[src/rtl/module_demux_pkg.sv]
// Shared constants for the registered 1-to-4 result demultiplexer.
// Select codes map {s1,s0} directly onto output slot indices.
package module_demux_pkg;

  localparam int NUM_OUT = 4;
  localparam int SEL_W   = 2;

  localparam logic [SEL_W-1:0] SEL_OUT0 = 2'b00;
  localparam logic [SEL_W-1:0] SEL_OUT1 = 2'b01;
  localparam logic [SEL_W-1:0] SEL_OUT2 = 2'b10;
  localparam logic [SEL_W-1:0] SEL_OUT3 = 2'b11;

  // Round-robin pointer step; the natural 2-bit wrap gives 3 -> 0.
  function automatic logic [SEL_W-1:0] rr_next(input logic [SEL_W-1:0] ptr);
    return SEL_W'(ptr + 1'b1);
  endfunction

endpackage

[src/rtl/module_out_slot.sv]
// One-entry output register with valid flag. A load in the same cycle as a
// pop wins, so a consumer draining every cycle never sees a bubble.
module module_out_slot
  import module_demux_pkg::*;
#(
  parameter int WIDTH = 32
) (
  input  logic             clk,
  input  logic             rst,
  input  logic             load,
  input  logic             ready,
  input  logic [WIDTH-1:0] din,
  output logic             valid,
  output logic [WIDTH-1:0] data,
  output logic             free
);

  assign free = !valid || ready;

  // Data is left stale after a pop; only valid tells the consumer anything.
  always_ff @(posedge clk or posedge rst) begin
    if (rst) begin
      valid <= 1'b0;
      data  <= '0;
    end else if (load) begin
      valid <= 1'b1;
      data  <= din;
    end else if (ready) begin
      valid <= 1'b0;
    end
  end

endmodule

[src/rtl/module_demux_1x4_reg.sv]
// Registered 1-to-4 demultiplexer: one result stream steered to four consumers,
// either by in_sel or by a round-robin pointer that advances on accepted words.
module module_demux_1x4_reg
  import module_demux_pkg::*;
#(
  parameter int WIDTH   = 32,
  parameter int COUNT_W = 16
) (
  input  logic                 clk,
  input  logic                 rst,
  input  logic                 in_valid,
  output logic                 in_ready,
  input  logic [WIDTH-1:0]     in_data,
  input  logic [SEL_W-1:0]     in_sel,
  input  logic                 rr_en,
  output logic [NUM_OUT-1:0]   out_valid,
  input  logic [NUM_OUT-1:0]   out_ready,
  output logic [WIDTH-1:0]     out_data0,
  output logic [WIDTH-1:0]     out_data1,
  output logic [WIDTH-1:0]     out_data2,
  output logic [WIDTH-1:0]     out_data3,
  output logic [COUNT_W-1:0]   xfer_count
);

  logic [SEL_W-1:0]   rr_ptr;
  logic [SEL_W-1:0]   tgt;
  logic [NUM_OUT-1:0] slot_free;
  logic [NUM_OUT-1:0] load;
  logic               accept;
  logic [WIDTH-1:0]   slot_data [NUM_OUT];

  assign tgt      = rr_en ? rr_ptr : in_sel;
  assign in_ready = slot_free[tgt];
  assign accept   = in_valid && in_ready;

  always_comb begin
    load = '0;
    unique case (tgt)
      SEL_OUT0: load[0] = accept;
      SEL_OUT1: load[1] = accept;
      SEL_OUT2: load[2] = accept;
      SEL_OUT3: load[3] = accept;
    endcase
  end

  for (genvar k = 0; k < NUM_OUT; k++) begin : g_slot
    module_out_slot #(.WIDTH(WIDTH)) u_slot (
      .clk   (clk),
      .rst   (rst),
      .load  (load[k]),
      .ready (out_ready[k]),
      .din   (in_data),
      .valid (out_valid[k]),
      .data  (slot_data[k]),
      .free  (slot_free[k])
    );
  end

  assign out_data0 = slot_data[0];
  assign out_data1 = slot_data[1];
  assign out_data2 = slot_data[2];
  assign out_data3 = slot_data[3];

  // The pointer only moves on words it actually steered, so toggling rr_en
  // resumes round-robin where it left off.
  always_ff @(posedge clk or posedge rst) begin
    if (rst) begin
      rr_ptr     <= '0;
      xfer_count <= '0;
    end else if (accept) begin
      xfer_count <= xfer_count + 1'b1;
      if (rr_en) rr_ptr <= rr_next(rr_ptr);
    end
  end

endmodule
[config.mk]
export PLATFORM = asap7
export DESIGN_NAME = module_demux_1x4_reg
export DESIGN_NICKNAME = d
export VERILOG_FILES = /design/src/rtl/module_demux_pkg.sv /design/src/rtl/module_out_slot.sv /design/src/rtl/module_demux_1x4_reg.sv
export SDC_FILE = /design/constraint.sdc
export NUM_CORES = 1
export LEC_CHECK = 0
export ABC_CLOCK_PERIOD_IN_PS = 1339
export BUFFER_PORTS_ARGS = -buffer_cell BUFx2_ASAP7_75t_R
export CORE_MARGIN = 1
export CORE_UTILIZATION = 59
export CORNER = TC
export CTS_CLUSTER_DIAMETER = 20
export DETAILED_ROUTE_END_ITERATION = 16
export PLACE_DENSITY = 0.89
export SYNTH_ARGS = -nofsm -noshare
export SYNTH_HDL_FRONTEND = slang
export SYNTH_SLANG_ARGS = --single-unit
export TNS_END_PERCENT = 30
[constraint.sdc]
# times in ps, capacitances in fF
create_clock -name clk -period 1339 [get_ports clk]
set_input_delay 133.9 -clock clk [delete_from_list [all_inputs] [get_ports clk]]
set_output_delay 133.9 -clock clk [all_outputs]
set_load 2 [all_outputs]
==> results of run 1 <==
-- kinds of logic after synthesis --
family | count (synthesis) | share of synthesized area (%)
buffers and inverters | 188 | 9.739
and+or+nand+nor | 174 | 15.69
DFF | 150 | 57.46
AOI/OAI and AO/OA | 141 | 14.70
xor gates and xnor gates | 14 | 2.357
other | 1 | 0.04420
-- state kept, by name, indices dropped and copies added, names as in the netlist --
register	flops
g_slot.u_slot.data	128
xfer_count	16
rr_ptr	2
g_slot.u_slot.valid	4
-- critical path, cell delays in order --
cell,delay (ps)
BUFx2_ASAP7_75t_R,25
INVx4_ASAP7_75t_R,13
AND2x4_ASAP7_75t_R,22
OR3x1_ASAP7_75t_R,34
OR3x1_ASAP7_75t_R,104
BUFx3_ASAP7_75t_R,77
NAND2x1_ASAP7_75t_R,32
OA21x2_ASAP7_75t_R,26
-- cell usage after synthesis --
library cell,n,area (sq um)
INVx1_ASAP7_75t_R,152,6.648
DFFASRHQNx1_ASAP7_75t_R,150,56.86
NAND2x1_ASAP7_75t_R,134,11.72
OA21x2_ASAP7_75t_R,132,13.47
BUFx2_ASAP7_75t_R,27,1.968
OR3x1_ASAP7_75t_R,11,0.9623
NOR2x1_ASAP7_75t_R,8,0.6998
XNOR2x2_ASAP7_75t_R,8,1.283
AND2x2_ASAP7_75t_R,6,0.5249
BUFx3_ASAP7_75t_R,6,0.5249
OAI21x1_ASAP7_75t_R,6,0.6998
XNOR2x1_ASAP7_75t_R,6,1.050
OR4x2_ASAP7_75t_R,5,0.5832
AND3x1_ASAP7_75t_R,2,0.1750
OR2x2_ASAP7_75t_R,2,0.1750
OR4x1_ASAP7_75t_R,2,0.2041
OR5x1_ASAP7_75t_R,2,0.2333
AND2x4_ASAP7_75t_R,1,0.1458
AO21x1_ASAP7_75t_R,1,0.08748
AO221x1_ASAP7_75t_R,1,0.1458
BUFx12f_ASAP7_75t_R,1,0.2624
BUFx6f_ASAP7_75t_R,1,0.1458
INVx4_ASAP7_75t_R,1,0.08748
OA33x2_ASAP7_75t_R,1,0.1458
OR3x2_ASAP7_75t_R,1,0.1021
TIEHIx1_ASAP7_75t_R,1,0.04374
-- area by class of cell --
cell class                      count  area [sq um]  share of cell area (%)
Tie cell                          150         6.561                   5.258
Sequential cell                   150         56.86                   45.57
Timing Repair Buffer              197         14.46                   11.59
Inverter                          153         6.780                   5.433
Tap cell                           94         2.741                   2.197
Clock buffer                       21         4.126                   3.306
Clock inverter                     10        0.8456                  0.6777
Multi-Input combinational cell    329         32.41                   25.97
-- through the flow --
step,util [%],instance area [sq um],std cells
after floorplan,-,105.5,817
after global placement,73.16,119.8,1073
after detailed placement,73.16,119.8,1073
after CTS,76.20,124.8,1104
after global routing,76.20,124.8,1104
final,76.20,124.8,1104
-- path summary, 6_finish.rpt --
path                                         from                        end  slack, ps
setup reg to reg                        rr_ptr[1]   g_slot[1].u_slot.data[5]        902
min in group asynchronous                     rst  g_slot[1].u_slot.data[18]         76
setup / recovery                            rr_en   g_slot[1].u_slot.data[5]        889
max in group asynchronous                     rst  g_slot[0].u_slot.data[23]       1045
hold / removal                       out_ready[3]     g_slot[3].u_slot.valid         61
hold reg to reg            g_slot[0].u_slot.valid     g_slot[0].u_slot.valid         62
-- power breakdown --
group	switching, W	internal [W]
Sequential	0.0000511	0.000233
Clock	0.0000518	0.0000666
Combinational	0.000137	0.000153
Total	0.000240	0.000453
-- routing by layer --
layer / share of wire, % / vias to the layer above
M1: - / 2507
M2: 34 / 3593
M3: 49 / 539
M4: 13 / 112
M5: 4.5 / 0
M6: 0 / 0
M7: 0 / -
==> reports/qor.json, run 1 <==
{
  "status": {"value": "finished clean"},
  "vias_in_the_first_global_route": {"value": 6326},
  "totalNegativeSetupSlack": {"value": 0, "unit": "ps"},
  "insertedDiodeCount": {"value": 0},
  "final_critical_path_setup_slack": {"value": 889.3, "unit": "ps"},
  "routedWlPerCell": {"value": 1.760, "unit": "um"},
  "fin_total_pwr": {"value": 0.0006932, "unit": "W"},
  "finish.net_count": {"value": 1040},
  "synth.distinct_cells": {"value": 26},
  "drc": {"value": 0},
  "fillers": {"value": 823},
  "grt_remaining_overflow": {"value": 0},
  "cts_num_sinks": {"value": 150},
  "numPortBuffers": {"value": 190},
  "slew_viol_final": {"value": 0},
  "ys_ff_latch": {"value": 150},
  "grt.m2_usage": {"value": 24.93, "unit": "%"},
  "syn_avg_cell_area": {"value": 0.1481, "unit": "sq um"},
  "worst_ep_arrival_time": {"value": 508, "unit": "ps"},
  "critical_path.max_fanout": {"value": 41},
  "core": {"value": 163.8, "unit": "sq um"},
  "tritoncts": {"value": "done"},
  "detailroute.wirelength.m4": {"value": 254, "unit": "um"},
  "path_class": {"value": "input port to flop"},
  "post-route-period-util": {"value": 33.59, "unit": "%"},
  "grt_max_degree": {"value": 85},
  "floorplan.die_area": {"value": 223.5, "unit": "sq um"},
  "final-hold-violation-count": {"value": 0},
  "rsz0062_at_grt": {"value": "false"},
  "tritoncts_buffer_count": {"value": 17},
  "worstSkewPairLatency": {"value": 83, "unit": "ps"},
  "routabilityCongestion": {"value": 0.5768},
  "vias": {"value": 6751},
  "drt-m2-wl": {"value": 652, "unit": "um"},
  "post_route_cells_drive_above_1_share": {"value": 38.22, "unit": "%"},
  "min_delay_path_depth": {"value": 2},
  "synth_warnings": {"value": 1},
  "power_leakage": {"value": 82.10, "unit": "nW"},
  "floorplan.die.height": {"value": 14.95, "unit": "um"},
  "cts_root_buffer": {"value": "BUFx4_ASAP7_75t_R"},
  "use_m3": {"value": 20.85, "unit": "%"},
  "max_slew.worst_pin.slew": {"value": 245.8, "unit": "ps"},
  "setup_slack_at_placement": {"value": 826.7, "unit": "ps"},
  "syn-instance-count": {"value": 668},
  "i_o_pins": {"value": 191},
  "mostFrequentLayoutCell": {"value": "BUFx2_ASAP7_75t_R"},
  "detailedPlacementHpwl": {"value": 1403, "unit": "um"},
  "routed_wirelength": {"value": 1943, "unit": "um"},
  "grt_first_pass_wirelength": {"value": 3117, "unit": "um"},
  "cts_hold_buf": {"value": 0},
  "postCtsSetupRepairBufs": {"value": 0},
  "max_cap_viol": {"value": 0},
  "floorplan.die.width": {"value": 14.95, "unit": "um"},
  "grt_util_m4": {"value": 4.072, "unit": "%"},
  "power.density_cell_area": {"value": 5555, "unit": "mW/mm^2"},
  "drt_iter0_markers": {"value": 202},
  "synth-seq-area-share": {"value": 57.46, "unit": "%"},
  "drt-pass1-iter-count": {"value": 4},
  "post_cts_resize_count": {"value": 0},
  "skew": {"value": 5.098, "unit": "ps"},
  "timing.slew.headroom": {"value": 23.19, "unit": "%"},
  "worst_ep_required_time": {"value": 1397, "unit": "ps"},
  "row_count": {"value": 47},
  "crit_path_end_kind": {"value": "flop"},
  "reg2reg_depth": {"value": 7},
  "mostFrequentLayoutCells": {"value": "190 x BUFx2_ASAP7_75t_R, 151 x INVx1_ASAP7_75t_R, 150 x DFFASRHQNx1_ASAP7_75t_R, 150 x TIEHIx1_ASAP7_75t_R, 134 x NAND2x1_ASAP7_75t_R"},
  "worst_setup_path_start_kind": {"value": "input port"},
  "global_route.peak_usage_layer": {"value": "M2"},
  "timing.hold.worst.class": {"value": "input port to flop"},
  "path_clk_slew": {"value": 16, "unit": "ps"},
  "fmax": {"value": 2.223, "unit": "GHz"},
  "grt_use_total": {"value": 10.82, "unit": "%"},
  "final.min_clock_period": {"value": 449.7, "unit": "ps"},
  "post_synth_instance_area": {"value": 98.95, "unit": "sq um"},
  "htree_num_levels": {"value": 4},
  "detailroute.wirelength.m3": {"value": 948, "unit": "um"},
  "final-setup-viol-count": {"value": 0},
  "irDropWorstVdd": {"value": 1.532, "unit": "mV"},
  "area_growth_syn_to_layout": {"value": 26.11, "unit": "%"},
  "drt-vias-per-instance": {"value": 6.115},
  "cts-root-to-sink-buffers": {"value": 2},
  "starting_density": {"value": 60.42, "unit": "%"},
  "drtAntennaViolNets": {"value": 0},
  "hold_ws": {"value": 61.31, "unit": "ps"}
}
No activity file was read; power rests on OpenSTA's default activity.
==> inputs of run 2 (changes only) <==
--- a/config.mk
+++ b/config.mk
@@ -5,14 +5,15 @@
 export SDC_FILE = /design/constraint.sdc
 export NUM_CORES = 1
 export LEC_CHECK = 0
-export ABC_CLOCK_PERIOD_IN_PS = 1339
+export ABC_AREA = 1
+export ABC_CLOCK_PERIOD_IN_PS = 463
 export BUFFER_PORTS_ARGS = -buffer_cell BUFx2_ASAP7_75t_R
 export CORE_MARGIN = 1
-export CORE_UTILIZATION = 59
+export CORE_UTILIZATION = 57
 export CORNER = TC
 export CTS_CLUSTER_DIAMETER = 20
 export DETAILED_ROUTE_END_ITERATION = 16
-export PLACE_DENSITY = 0.89
+export PLACE_DENSITY = 0.85
 export SYNTH_ARGS = -nofsm -noshare
 export SYNTH_HDL_FRONTEND = slang
 export SYNTH_SLANG_ARGS = --single-unit
==> constraint.sdc (replaced) <==
# times in ps, capacitances in fF
create_clock -name clk -period 463 [get_ports clk]
set_input_delay 46.3 -clock clk [delete_from_list [all_inputs] [get_ports clk]]
set_output_delay 46.3 -clock clk [all_outputs]
set_load 2 [all_outputs]
==> reports/qor.json, run 2 <==
{
  "status": {"value": "finished clean", "change": "unchanged"},
  "floorplan.die.height": {"value": 17.15, "unit": "um", "change": "was 14.95 um"},
  "synth.distinct_cells": {"value": 21, "change": "was 26"},
  "cts_hold_buf": {"value": 36, "change": "was 0"},
  "clock_network_fraction_of_total_power": {"value": 16.0, "unit": "%", "change": "was 17.1%"},
  "ys_async_sr_fraction": {"value": 100.0, "unit": "%", "change": "unchanged"},
  "tritoncts_buffer_count": {"value": 17, "change": "unchanged"},
  "final-hold-violation-count": {"value": 0, "change": "unchanged"},
  "post_synth_instance_area": {"value": 130.9, "unit": "sq um", "change": "was 98.95 sq um"},
  "syn-instance-count": {"value": 913, "change": "was 668"},
  "detailedPlacementHpwl": {"value": 1865, "unit": "um", "change": "was 1403 um"},
  "timing.slew.headroom": {"value": 21.06, "unit": "%", "change": "was 23.19%"},
  "slowest_delay": {"value": 82, "unit": "ps", "change": "was 104 ps"},
  "timing.hold.worst.class": {"value": "input port to flop", "change": "unchanged"},
  "drc": {"value": 0, "change": "unchanged"},
  "cp.buffers_inverters": {"value": 2, "change": "was 3"},
  "power.density_cell_area": {"value": 13330, "unit": "mW/mm^2", "change": "was 5555 mW/mm^2"},
  "vias": {"value": 9112, "change": "was 6,751"},
  "cts-root-to-sink-buffers": {"value": 2, "change": "unchanged"},
  "cpMostUsedCell": {"value": "OAI21x1_ASAP7_75t_R", "change": "was OR3x1_ASAP7_75t_R"},
  "detailroute.wirelength.m4": {"value": 344, "unit": "um", "change": "was 254 um"},
  "irDropWorstVdd": {"value": 4.254, "unit": "mV", "change": "was 1.532 mV"},
  "htree_num_levels": {"value": 4, "change": "unchanged"},
  "number_of_flip_flops_in_the_largest_register": {"value": 128, "change": "unchanged"},
  "ys_ff_latch": {"value": 150, "change": "unchanged"},
  "core": {"value": 224.5, "unit": "sq um", "change": "was 163.8 sq um"},
  "postCtsSetupRepairBufs": {"value": 0, "change": "unchanged"},
  "skew": {"value": 5.715, "unit": "ps", "change": "was 5.098 ps"},
  "drt-pass1-iter-count": {"value": 4, "change": "unchanged"},
  "worstPathCellList": {"value": "NAND2x1, INVx1, OAI21x1, AOI21x1, OAI21x1, BUFx6f, OAI21x1, NAND2x1", "change": "was BUFx2, INVx4, AND2x4, OR3x1, OR3x1, BUFx3, NAND2x1, OA21x2"},
  "area_share_of_the_largest_cell_type_after_synthesis": {"value": 43.45, "unit": "%", "change": "was 57.46%"},
  "worstSkewPairLatency": {"value": 84, "unit": "ps", "change": "was 83 ps"},
  "floorplan.die_area": {"value": 294.2, "unit": "sq um", "change": "was 223.5 sq um"},
  "power_leakage": {"value": 95.60, "unit": "nW", "change": "was 82.10 nW"},
  "comb_power_share": {"value": 51.4, "unit": "%", "change": "was 41.9%"},
  "synth_warnings": {"value": 1, "change": "unchanged"},
  "cts_num_sinks": {"value": 150, "change": "unchanged"},
  "i_o_pins": {"value": 191, "change": "unchanged"},
  "setup_slack_at_placement": {"value": 92.63, "unit": "ps", "change": "was 826.7 ps"},
  "p_sw_share": {"value": 43.79, "unit": "%", "change": "was 34.61%"},
  "vias_in_the_first_global_route": {"value": 8625, "change": "was 6,326"},
  "totalNegativeSetupSlack": {"value": 0, "unit": "ps", "change": "unchanged"},
  "row_count": {"value": 55, "change": "was 47"},
  "routabilityCongestion": {"value": 0.5633, "change": "was 0.5768"},
  "final_critical_path_setup_slack": {"value": 79.99, "unit": "ps", "change": "was 889.3 ps"},
  "fin_total_pwr": {"value": 0.002092, "unit": "W", "change": "was 0.0006932 W"},
  "area_growth_syn_to_layout": {"value": 19.95, "unit": "%", "change": "was 26.11%"},
  "floorplan.die.width": {"value": 17.15, "unit": "um", "change": "was 14.95 um"},
  "tritoncts": {"value": "done", "change": "unchanged"},
  "timing.rr.start": {"value": "rr_ptr[0]", "change": "was rr_ptr[1]"},
  "yosysMostFrequentCell": {"value": "INVx1_ASAP7_75t_R", "change": "unchanged"},
  "grt_remaining_overflow": {"value": 0, "change": "unchanged"},
  "power.internal": {"value": 0.001176, "unit": "W", "change": "was 0.0004532 W"},
  "critical_path_s_slowest_cell": {"value": "DFFASRHQNx1_ASAP7_75t_R", "change": "was OR3x1_ASAP7_75t_R"},
  "drtAntennaViolNets": {"value": 0, "change": "unchanged"},
  "yosys.area_share.adder": {"value": 0, "unit": "%", "change": "unchanged"},
  "critical_path.max_fanout": {"value": 77, "change": "was 41"},
  "path_class": {"value": "flop to flop", "change": "was input port to flop"},
  "path_clk_slew": {"value": 16, "unit": "ps", "change": "about the same"},
  "drt_iter0_markers": {"value": 256, "change": "was 202"},
  "psw": {"value": 0.0009159, "unit": "W", "change": "was 0.0002400 W"},
  "crit_path_end_kind": {"value": "flop", "change": "unchanged"},
  "post_synth_and_or_nand_nor_area_fraction": {"value": 29.04, "unit": "%", "change": "was 15.69%"},
  "worst_setup_path_start_kind": {"value": "flop", "change": "was input port"},
  "post_route_cells_drive_above_1_share": {"value": 23.83, "unit": "%", "change": "was 38.22%"},
  "detailroute.wirelength.m3": {"value": 1410, "unit": "um", "change": "was 948 um"},
  "cts_root_buffer": {"value": "BUFx4_ASAP7_75t_R", "change": "unchanged"},
  "final-setup-viol-count": {"value": 0, "change": "unchanged"},
  "post_synth_xor_area_fraction": {"value": 1.593, "unit": "%", "change": "was 2.357%"},
  "critical_path.top_delay_family": {"value": "compound AO/OA/AOI/OAI gates", "change": "was simple AND/OR/NAND/NOR gates"},
  "synth_compound_area_share": {"value": 14.71, "unit": "%", "change": "was 14.70%"},
  "worst_ep_required_time": {"value": 525, "unit": "ps", "change": "was 1397 ps"},
  "max_slew.worst_pin.slew": {"value": 252.6, "unit": "ps", "change": "was 245.8 ps"},
  "grt_use_total": {"value": 11.44, "unit": "%", "change": "was 10.82%"},
  "final.min_clock_period": {"value": 383.0, "unit": "ps"},
  "insertedDiodeCount": {"value": 0, "change": "unchanged"},
  "synth_area_leader": {"value": "DFFASRHQNx1_ASAP7_75t_R", "change": "unchanged"},
  "grt_first_pass_wirelength": {"value": 4419, "unit": "um", "change": "was 3117 um"},
  "drt-m2-wl": {"value": 900, "unit": "um", "change": "was 652 um"},
  "postSynth.topFlopCell": {"value": "DFFASRHQNx1_ASAP7_75t_R", "change": "unchanged"},
  "synth.top_cells.by_count": {"value": "161 x INVx1_ASAP7_75t_R, 160 x NAND2x1_ASAP7_75t_R, 150 x DFFASRHQNx1_ASAP7_75t_R, 150 x OAI21x1_ASAP7_75t_R, 133 x NAND3x1_ASAP7_75t_R", "change": "was 152 x INVx1_ASAP7_75t_R, 150 x DFFASRHQNx1_ASAP7_75t_R, 134 x NAND2x1_ASAP7_75t_R"},
  "syn_avg_cell_area": {"value": 0.1433, "unit": "sq um", "change": "was 0.1481 sq um"},
  "finish.net_count": {"value": 1272, "change": "was 1,040"},
  "routedWlPerCell": {"value": 2.028, "unit": "um", "change": "was 1.760 um"},
  "most_area_consuming_cells_after_synthesis": {"value": "DFFASRHQNx1_ASAP7_75t_R 43%, NAND3x1_ASAP7_75t_R 16%, OAI21x1_ASAP7_75t_R 13%", "change": "was DFFASRHQNx1_ASAP7_75t_R 57%, OA21x2_ASAP7_75t_R 14%, NAND2x1_ASAP7_75t_R 12%"},
  "synth-seq-area-share": {"value": 43.45, "unit": "%", "change": "was 57.46%"},
  "mostFrequentLayoutCell": {"value": "BUFx2_ASAP7_75t_R", "change": "unchanged"},
  "max_flop_register": {"value": "g_slot.u_slot.data", "change": "unchanged"},
  "mostFrequentLayoutCells": {"value": "228 x BUFx2_ASAP7_75t_R, 160 x NAND2x1_ASAP7_75t_R, 159 x INVx1_ASAP7_75t_R", "change": "was 190 x BUFx2_ASAP7_75t_R, 151 x INVx1_ASAP7_75t_R, 150 x DFFASRHQNx1_ASAP7_75t_R, 150 x TIEHIx1_ASAP7_75t_R, 134 x NAND2x1_ASAP7_75t_R"},
  "rsz0062_at_grt": {"value": "false", "change": "unchanged"},
  "min_from": {"value": "rr_en", "change": "was out_ready[3]"},
  "grt_max_degree": {"value": 88, "change": "was 85"},
  "post_cts_resize_count": {"value": 0, "change": "unchanged"},
  "routed_wirelength": {"value": 2742, "unit": "um", "change": "was 1943 um"},
  "largest_family_of_logic_cells_by_synthesized_area": {"value": "simple AND/OR/NAND/NOR gates", "change": "unchanged"},
  "worst_ep_arrival_time": {"value": 445, "unit": "ps", "change": "was 508 ps"},
  "largestRegisters": {"value": "g_slot.u_slot.data x128, xfer_count x16, g_slot.u_slot.valid x4", "change": "unchanged"},
  "sequentialPowerShare": {"value": 32.6, "unit": "%", "change": "was 41.0%"},
  "max_cap_viol": {"value": 0, "change": "unchanged"},
  "slew_viol_final": {"value": 0, "change": "unchanged"},
  "starting_density": {"value": 58.28, "unit": "%", "change": "was 60.42%"},
  "numPortBuffers": {"value": 190, "change": "unchanged"},
  "fmax": {"value": 2.611, "unit": "GHz"},
  "hold_ws": {"value": 10.11, "unit": "ps", "change": "was 61.31 ps"},
  "cp-startpoint": {"value": "rr_ptr[0]", "change": "was rr_en"},
  "drt-vias-per-instance": {"value": 6.740, "change": "was 6.115"},
  "post-route-period-util": {"value": 82.72, "unit": "%"}
}
[run 2: cell types whose count changed in the layout (fill, tap and decap cells not counted), moves of 6 or more]
cell                 previous run  this run
OAI21x1_ASAP7_75t_R             6       150
BUFx6f_ASAP7_75t_R              0         6
NAND2x1_ASAP7_75t_R           134       160
BUFx2_ASAP7_75t_R             190       228
NAND3x1_ASAP7_75t_R             0       133
INVx1_ASAP7_75t_R             151       159
XNOR2x2_ASAP7_75t_R             8         1
OA21x2_ASAP7_75t_R            132         0
NOR2x1_ASAP7_75t_R              8        21
OR3x1_ASAP7_75t_R              11         1
XOR2x2_ASAP7_75t_R              0        12
AOI21x1_ASAP7_75t_R             0        12
XNOR2x1_ASAP7_75t_R             6         0
[run 2: path summary, 6_finish.rpt]
path	cells after the start	slack, ps	to
worst max-delay path	8	80	g_slot[0].u_slot.data[25]
worst min-delay path	3	10	rr_ptr[1]
worst min register to register	1	64	xfer_count[4]
worst max register to register	8	80	g_slot[0].u_slot.data[25]
min in group asynchronous	3	11	xfer_count[13]
max in group asynchronous	4	294	g_slot[1].u_slot.data[28]
[run 2: stage by stage]
stage | instance area (sq um) | std cells | utilization [%]
detailed placement | 149.5 | 1284 | 66.60
CTS | 156.9 | 1351 | 69.88
global route | 157.0 | 1352 | 69.91
floorplan | 137.4 | 1062 | -
finish | 157.0 | 1352 | 69.91
global placement | 149.5 | 1284 | 66.60
[run 2: kinds of logic (layout without fill, tap and decap cells)]
| group | count (synthesis) | count (layout) |
|---|---|---|
| and+or+nand+nor | 323 | 323 |
| buffers and inverters | 260 | 440 |
| AOI/OAI and AO/OA | 166 | 166 |
| DFF | 150 | 150 |
| xor gates and xnor gates | 13 | 13 |
| other | 1 | 150 |
[run 2: final cells by class]
cell class                      instances  area (sq um)
Clock buffer                           20         3.791
Clock inverter                         11        0.9331
Fill cell                            1113         67.56
Inverter                              166         7.407
Multi-Input combinational cell        502         59.33
Sequential cell                       150         56.86
Tap cell                              110         3.208
Tie cell                              150         6.561
Timing Repair Buffer                  243         18.88
[run 2: worst min-delay path: cells and delay by family]
family | cells | cell delay, ps
and+or+nand+nor | 2 | 31
buffers and inverters | 1 | 29
[run 2: layer usage]
layer  up-vias  global-route usage [%]  part of all wire (%)
M3         712                   23.46                    51
M2        5006                   26.46                    33
M7           -                       0                     0
M4         113                   3.095                    13
M1        3281                       -                     -
M6           0                       0                     0
M5           0                   3.025                   3.2
[run 2: power groups by stage]
stage / Sequential (W) / Clock (W) / Combinational (W)
2_1_floorplan: 0.000685 / 0 / 0.000807
3_3_place_gp: 0.000687 / 0 / 0.00106
3_5_place_dp: 0.000691 / 0 / 0.00107
4_1_cts: 0.000683 / 0.000336 / 0.00108
5_1_grt: 0.000691 / 0.000347 / 0.00113
6_report: 0.000682 / 0.000334 / 0.00108
==> inputs of run 3 (changes only) <==
--- a/config.mk
+++ b/config.mk
@@ -6,14 +6,14 @@
 export NUM_CORES = 1
 export LEC_CHECK = 0
 export ABC_AREA = 1
-export ABC_CLOCK_PERIOD_IN_PS = 463
+export ABC_CLOCK_PERIOD_IN_PS = 330
 export BUFFER_PORTS_ARGS = -buffer_cell BUFx2_ASAP7_75t_R
 export CORE_MARGIN = 1
-export CORE_UTILIZATION = 57
+export CORE_UTILIZATION = 52
 export CORNER = TC
 export CTS_CLUSTER_DIAMETER = 20
 export DETAILED_ROUTE_END_ITERATION = 16
-export PLACE_DENSITY = 0.85
+export PLACE_DENSITY = 0.81
 export SYNTH_ARGS = -nofsm -noshare
 export SYNTH_HDL_FRONTEND = slang
 export SYNTH_SLANG_ARGS = --single-unit
==> constraint.sdc (replaced) <==
# times in ps, capacitances in fF
create_clock -name clk -period 330 [get_ports clk]
set_input_delay 33 -clock clk [delete_from_list [all_inputs] [get_ports clk]]
set_output_delay 33 -clock clk [all_outputs]
set_load 2 [all_outputs]
==> reports/qor.json, run 3 (synthesized netlist as in run 2, its figures left out) <==
{
  "i_o_pins": {"value": 191, "change": "unchanged"},
  "area_growth_syn_to_layout": {"value": 25.92, "unit": "%", "change": "was 19.95%"},
  "post_dp_cell_area": {"value": 152.9, "unit": "sq um", "change": "was 149.5 sq um"},
  "max_flop_register": {"value": "g_slot.u_slot.data", "change": "unchanged"},
  "vias_in_the_first_global_route": {"value": 9066, "change": "was 8,625"},
  "drt-m2-wl": {"value": 964, "unit": "um", "change": "was 900 um"},
  "grt_first_pass_wirelength": {"value": 4639, "unit": "um", "change": "was 4419 um"},
  "area.sequential": {"value": 56.86, "unit": "sq um", "change": "unchanged"},
  "status": {"value": "finished clean", "change": "unchanged"},
  "path_class": {"value": "flop to flop", "change": "unchanged"},
  "starting_density": {"value": 52.81, "unit": "%", "change": "was 58.28%"},
  "postCtsSetupRepairBufs": {"value": 0, "change": "unchanged"},
  "critical_path.top_delay_family": {"value": "compound AO/OA/AOI/OAI gates", "change": "unchanged"},
  "post-route-period-util": {"value": 98.96, "unit": "%", "change": "was 82.72%"},
  "critical_path_s_slowest_cell": {"value": "DFFASRHQNx1_ASAP7_75t_R", "change": "unchanged"},
  "finish.net_count": {"value": 1352, "change": "was 1,272"},
  "sequentialPowerShare": {"value": 31.4, "unit": "%", "change": "was 32.6%"},
  "mostFrequentLayoutCells": {"value": "280 x BUFx2_ASAP7_75t_R, 160 x NAND2x1_ASAP7_75t_R, 159 x INVx1_ASAP7_75t_R", "change": "was 228 x BUFx2_ASAP7_75t_R, 160 x NAND2x1_ASAP7_75t_R, 159 x INVx1_ASAP7_75t_R"},
  "floorplan.die.height": {"value": 17.86, "unit": "um", "change": "was 17.15 um"},
  "clock_network_fraction_of_total_power": {"value": 16.7, "unit": "%", "change": "was 16.0%"},
  "worst_ep_arrival_time": {"value": 390, "unit": "ps", "change": "was 445 ps"},
  "largestRegisters": {"value": "g_slot.u_slot.data x128, xfer_count x16, g_slot.u_slot.valid x4", "change": "unchanged"},
  "fin_total_pwr": {"value": 0.003038, "unit": "W", "change": "was 0.002092 W"},
  "grt_remaining_overflow": {"value": 0, "change": "unchanged"},
  "mostFrequentLayoutCell": {"value": "BUFx2_ASAP7_75t_R", "change": "unchanged"},
  "timing.slew.headroom": {"value": 55.34, "unit": "%", "change": "was 21.06%"},
  "timing.hold.worst.class": {"value": "input port to flop", "change": "unchanged"},
  "cp-startpoint": {"value": "rr_ptr[0]", "change": "unchanged"},
  "cts-root-to-sink-buffers": {"value": 2, "change": "unchanged"},
  "max_cap_viol": {"value": 0, "change": "unchanged"},
  "final_critical_path_setup_slack": {"value": 3.442, "unit": "ps", "change": "was 79.99 ps"},
  "final-hold-violation-count": {"value": 0, "change": "unchanged"},
  "post-route-cell-area": {"value": 164.8, "unit": "sq um", "change": "was 157.0 sq um"},
  "rsz0062_at_grt": {"value": "false", "change": "unchanged"},
  "final.min_clock_period": {"value": 326.6, "unit": "ps", "change": "was 383.0 ps"},
  "post_route_cells_drive_above_1_share": {"value": 28.44, "unit": "%", "change": "was 23.83%"},
  "timing.rr.start": {"value": "rr_ptr[0]", "change": "unchanged"},
  "multi_input_comb_area": {"value": 59.33, "unit": "sq um", "change": "unchanged"},
  "detailroute.wirelength.m4": {"value": 326, "unit": "um", "change": "was 344 um"},
  "grt_max_degree": {"value": 55, "change": "was 88"},
  "grt_use_total": {"value": 11.25, "unit": "%", "change": "was 11.44%"},
  "worst_setup_path_start_kind": {"value": "flop", "change": "unchanged"},
  "fmax": {"value": 3.062, "unit": "GHz", "change": "was 2.611 GHz"},
  "cpMostUsedCell": {"value": "OAI21x1_ASAP7_75t_R", "change": "unchanged"},
  "power.density_cell_area": {"value": 18440, "unit": "mW/mm^2", "change": "was 13,330 mW/mm^2"},
  "drtAntennaViolNets": {"value": 0, "change": "unchanged"},
  "crit_path_end_kind": {"value": "flop", "change": "unchanged"},
  "worstSkewPairLatency": {"value": 84, "unit": "ps", "change": "about the same"},
  "number_of_flip_flops_in_the_largest_register": {"value": 128, "change": "unchanged"},
  "detailroute.wirelength.m3": {"value": 1535, "unit": "um", "change": "was 1410 um"},
  "post_cts_resize_count": {"value": 0, "change": "unchanged"},
  "floorplan.die.width": {"value": 17.86, "unit": "um", "change": "was 17.15 um"},
  "cp.buffers_inverters": {"value": 2, "change": "unchanged"},
  "slowest_delay": {"value": 74, "unit": "ps", "change": "was 82 ps"},
  "fillers": {"value": 1192, "change": "was 1,113"},
  "setup_slack_at_placement": {"value": 21.56, "unit": "ps", "change": "was 92.63 ps"},
  "drt_iter0_markers": {"value": 148, "change": "was 256"},
  "tritoncts": {"value": "done", "change": "unchanged"},
  "cts_num_sinks": {"value": 150, "change": "unchanged"},
  "routedWlPerCell": {"value": 2.046, "unit": "um", "change": "was 2.028 um"},
  "routabilityCongestion": {"value": 0.5702, "change": "was 0.5633"},
  "irDropWorstVdd": {"value": 6.766, "unit": "mV", "change": "was 4.254 mV"},
  "drt-vias-per-instance": {"value": 6.624, "change": "was 6.740"},
  "detailedPlacementHpwl": {"value": 2057, "unit": "um", "change": "was 1865 um"},
  "insertedDiodeCount": {"value": 0, "change": "unchanged"},
  "numPortBuffers": {"value": 190, "change": "unchanged"},
  "skew": {"value": 5.908, "unit": "ps", "change": "was 5.715 ps"},
  "worstPathCellList": {"value": "NAND2x1, INVx1, OAI21x1, AOI21x1, OAI21x1, BUFx24, OAI21x1, NAND2x1", "change": "was NAND2x1, INVx1, OAI21x1, AOI21x1, OAI21x1, BUFx6f, OAI21x1, NAND2x1"},
  "final-setup-viol-count": {"value": 0, "change": "unchanged"},
  "comb_power_share": {"value": 51.9, "unit": "%", "change": "was 51.4%"},
  "min_from": {"value": "in_data[29]", "change": "was rr_en"},
  "routed_wirelength": {"value": 2942, "unit": "um", "change": "was 2742 um"},
  "core": {"value": 247.8, "unit": "sq um", "change": "was 224.5 sq um"},
  "drc": {"value": 0, "change": "unchanged"},
  "vias": {"value": 9526, "change": "was 9,112"},
  "max_slew.worst_pin.slew": {"value": 142.9, "unit": "ps", "change": "was 252.6 ps"},
  "htree_num_levels": {"value": 4, "change": "unchanged"},
  "slew_viol_final": {"value": 0, "change": "unchanged"},
  "power.internal": {"value": 0.001730, "unit": "W", "change": "was 0.001176 W"},
  "totalNegativeSetupSlack": {"value": 0, "unit": "ps", "change": "unchanged"},
  "cts_root_buffer": {"value": "BUFx4_ASAP7_75t_R", "change": "unchanged"},
  "worst_ep_required_time": {"value": 393, "unit": "ps", "change": "was 525 ps"},
  "dr.max_layer_used": {"value": "M5", "change": "unchanged"},
  "cts_hold_buf": {"value": 89, "change": "was 36"},
  "power_leakage": {"value": 104.9, "unit": "nW", "change": "was 95.60 nW"},
  "row_count": {"value": 58, "change": "was 55"},
  "drt-pass1-iter-count": {"value": 6, "change": "was 4"},
  "p_sw_share": {"value": 43.06, "unit": "%", "change": "was 43.79%"},
  "tritoncts_buffer_count": {"value": 17, "change": "unchanged"},
  "path_clk_slew": {"value": 17, "unit": "ps", "change": "was 16 ps"},
  "psw": {"value": 0.001309, "unit": "W", "change": "was 0.0009159 W"},
  "floorplan.die_area": {"value": 319.1, "unit": "sq um", "change": "was 294.2 sq um"},
  "critical_path.max_fanout": {"value": 54, "change": "was 77"}
}
==> run 3: cell types whose count changed in the layout (fill, tap and decap cells not counted), moves of 2 or more <==
cell	previous run	this run
BUFx3_ASAP7_75t_R	7	20
INVx4_ASAP7_75t_R	4	2
BUFx2_ASAP7_75t_R	228	280
INVx3_ASAP7_75t_R	6	4
BUFx6f_ASAP7_75t_R	6	23
==> run 3: power by group through the flow <==
stage | Sequential (W) | Combinational (W) | Clock (W)
finish | 0.000954 | 0.00158 | 0.000507
global route | 0.000966 | 0.00165 | 0.000527
CTS | 0.000956 | 0.00159 | 0.000510
detailed placement | 0.000968 | 0.00156 | 0
global placement | 0.000963 | 0.00154 | 0
floorplan | 0.000959 | 0.00113 | 0
==> run 3: layout make-up <==
type	count	share of cell area, %
tap	116	2.053
sequential	150	34.51
timing repair buffer	323	15.71
inverter	166	4.495
clock buffer	23	2.672
clock inverter	8	0.5752
multi-input combinational	502	36.01
tie	150	3.982
==> run 3: through the flow <==
stage	util [%]	hold slack (ps)	std cells
4_1_cts	66.50	0.9337	1438
2_1_floorplan	-	51.05	1062
3_3_place_gp	61.72	61.75	1318
5_1_grt	66.50	1.154	1438
6_report	66.50	5.014	1438
3_5_place_dp	61.72	63.84	1318
==> run 3: final timing paths <==
kind | endpoint | slack [ps] | cells past startpoint
hold / removal | g_slot[3].u_slot.data[29] | 5 | 4
setup / recovery | g_slot[1].u_slot.data[21] | 3 | 8
setup reg to reg | g_slot[1].u_slot.data[21] | 3 | 8
max in group asynchronous | g_slot[0].u_slot.data[2] | 210 | 5
min in group asynchronous | xfer_count[4] | 9 | 4
hold reg to reg | xfer_count[4] | 64 | 1
==> run 3: layer usage <==
metal	global-route usage, %	vias to the layer above
M1	-	3441
M2	24.91	5256
M3	23.74	690
M4	3.226	139
M5	3.197	0
M6	0	0
M7	0	-
==> run 3: tightest hold or removal path, cell delays in order <==
cell	delay, ps
BUFx2_ASAP7_75t_R	15
BUFx2_ASAP7_75t_R	26
NAND3x1_ASAP7_75t_R	18
NAND2x1_ASAP7_75t_R	9
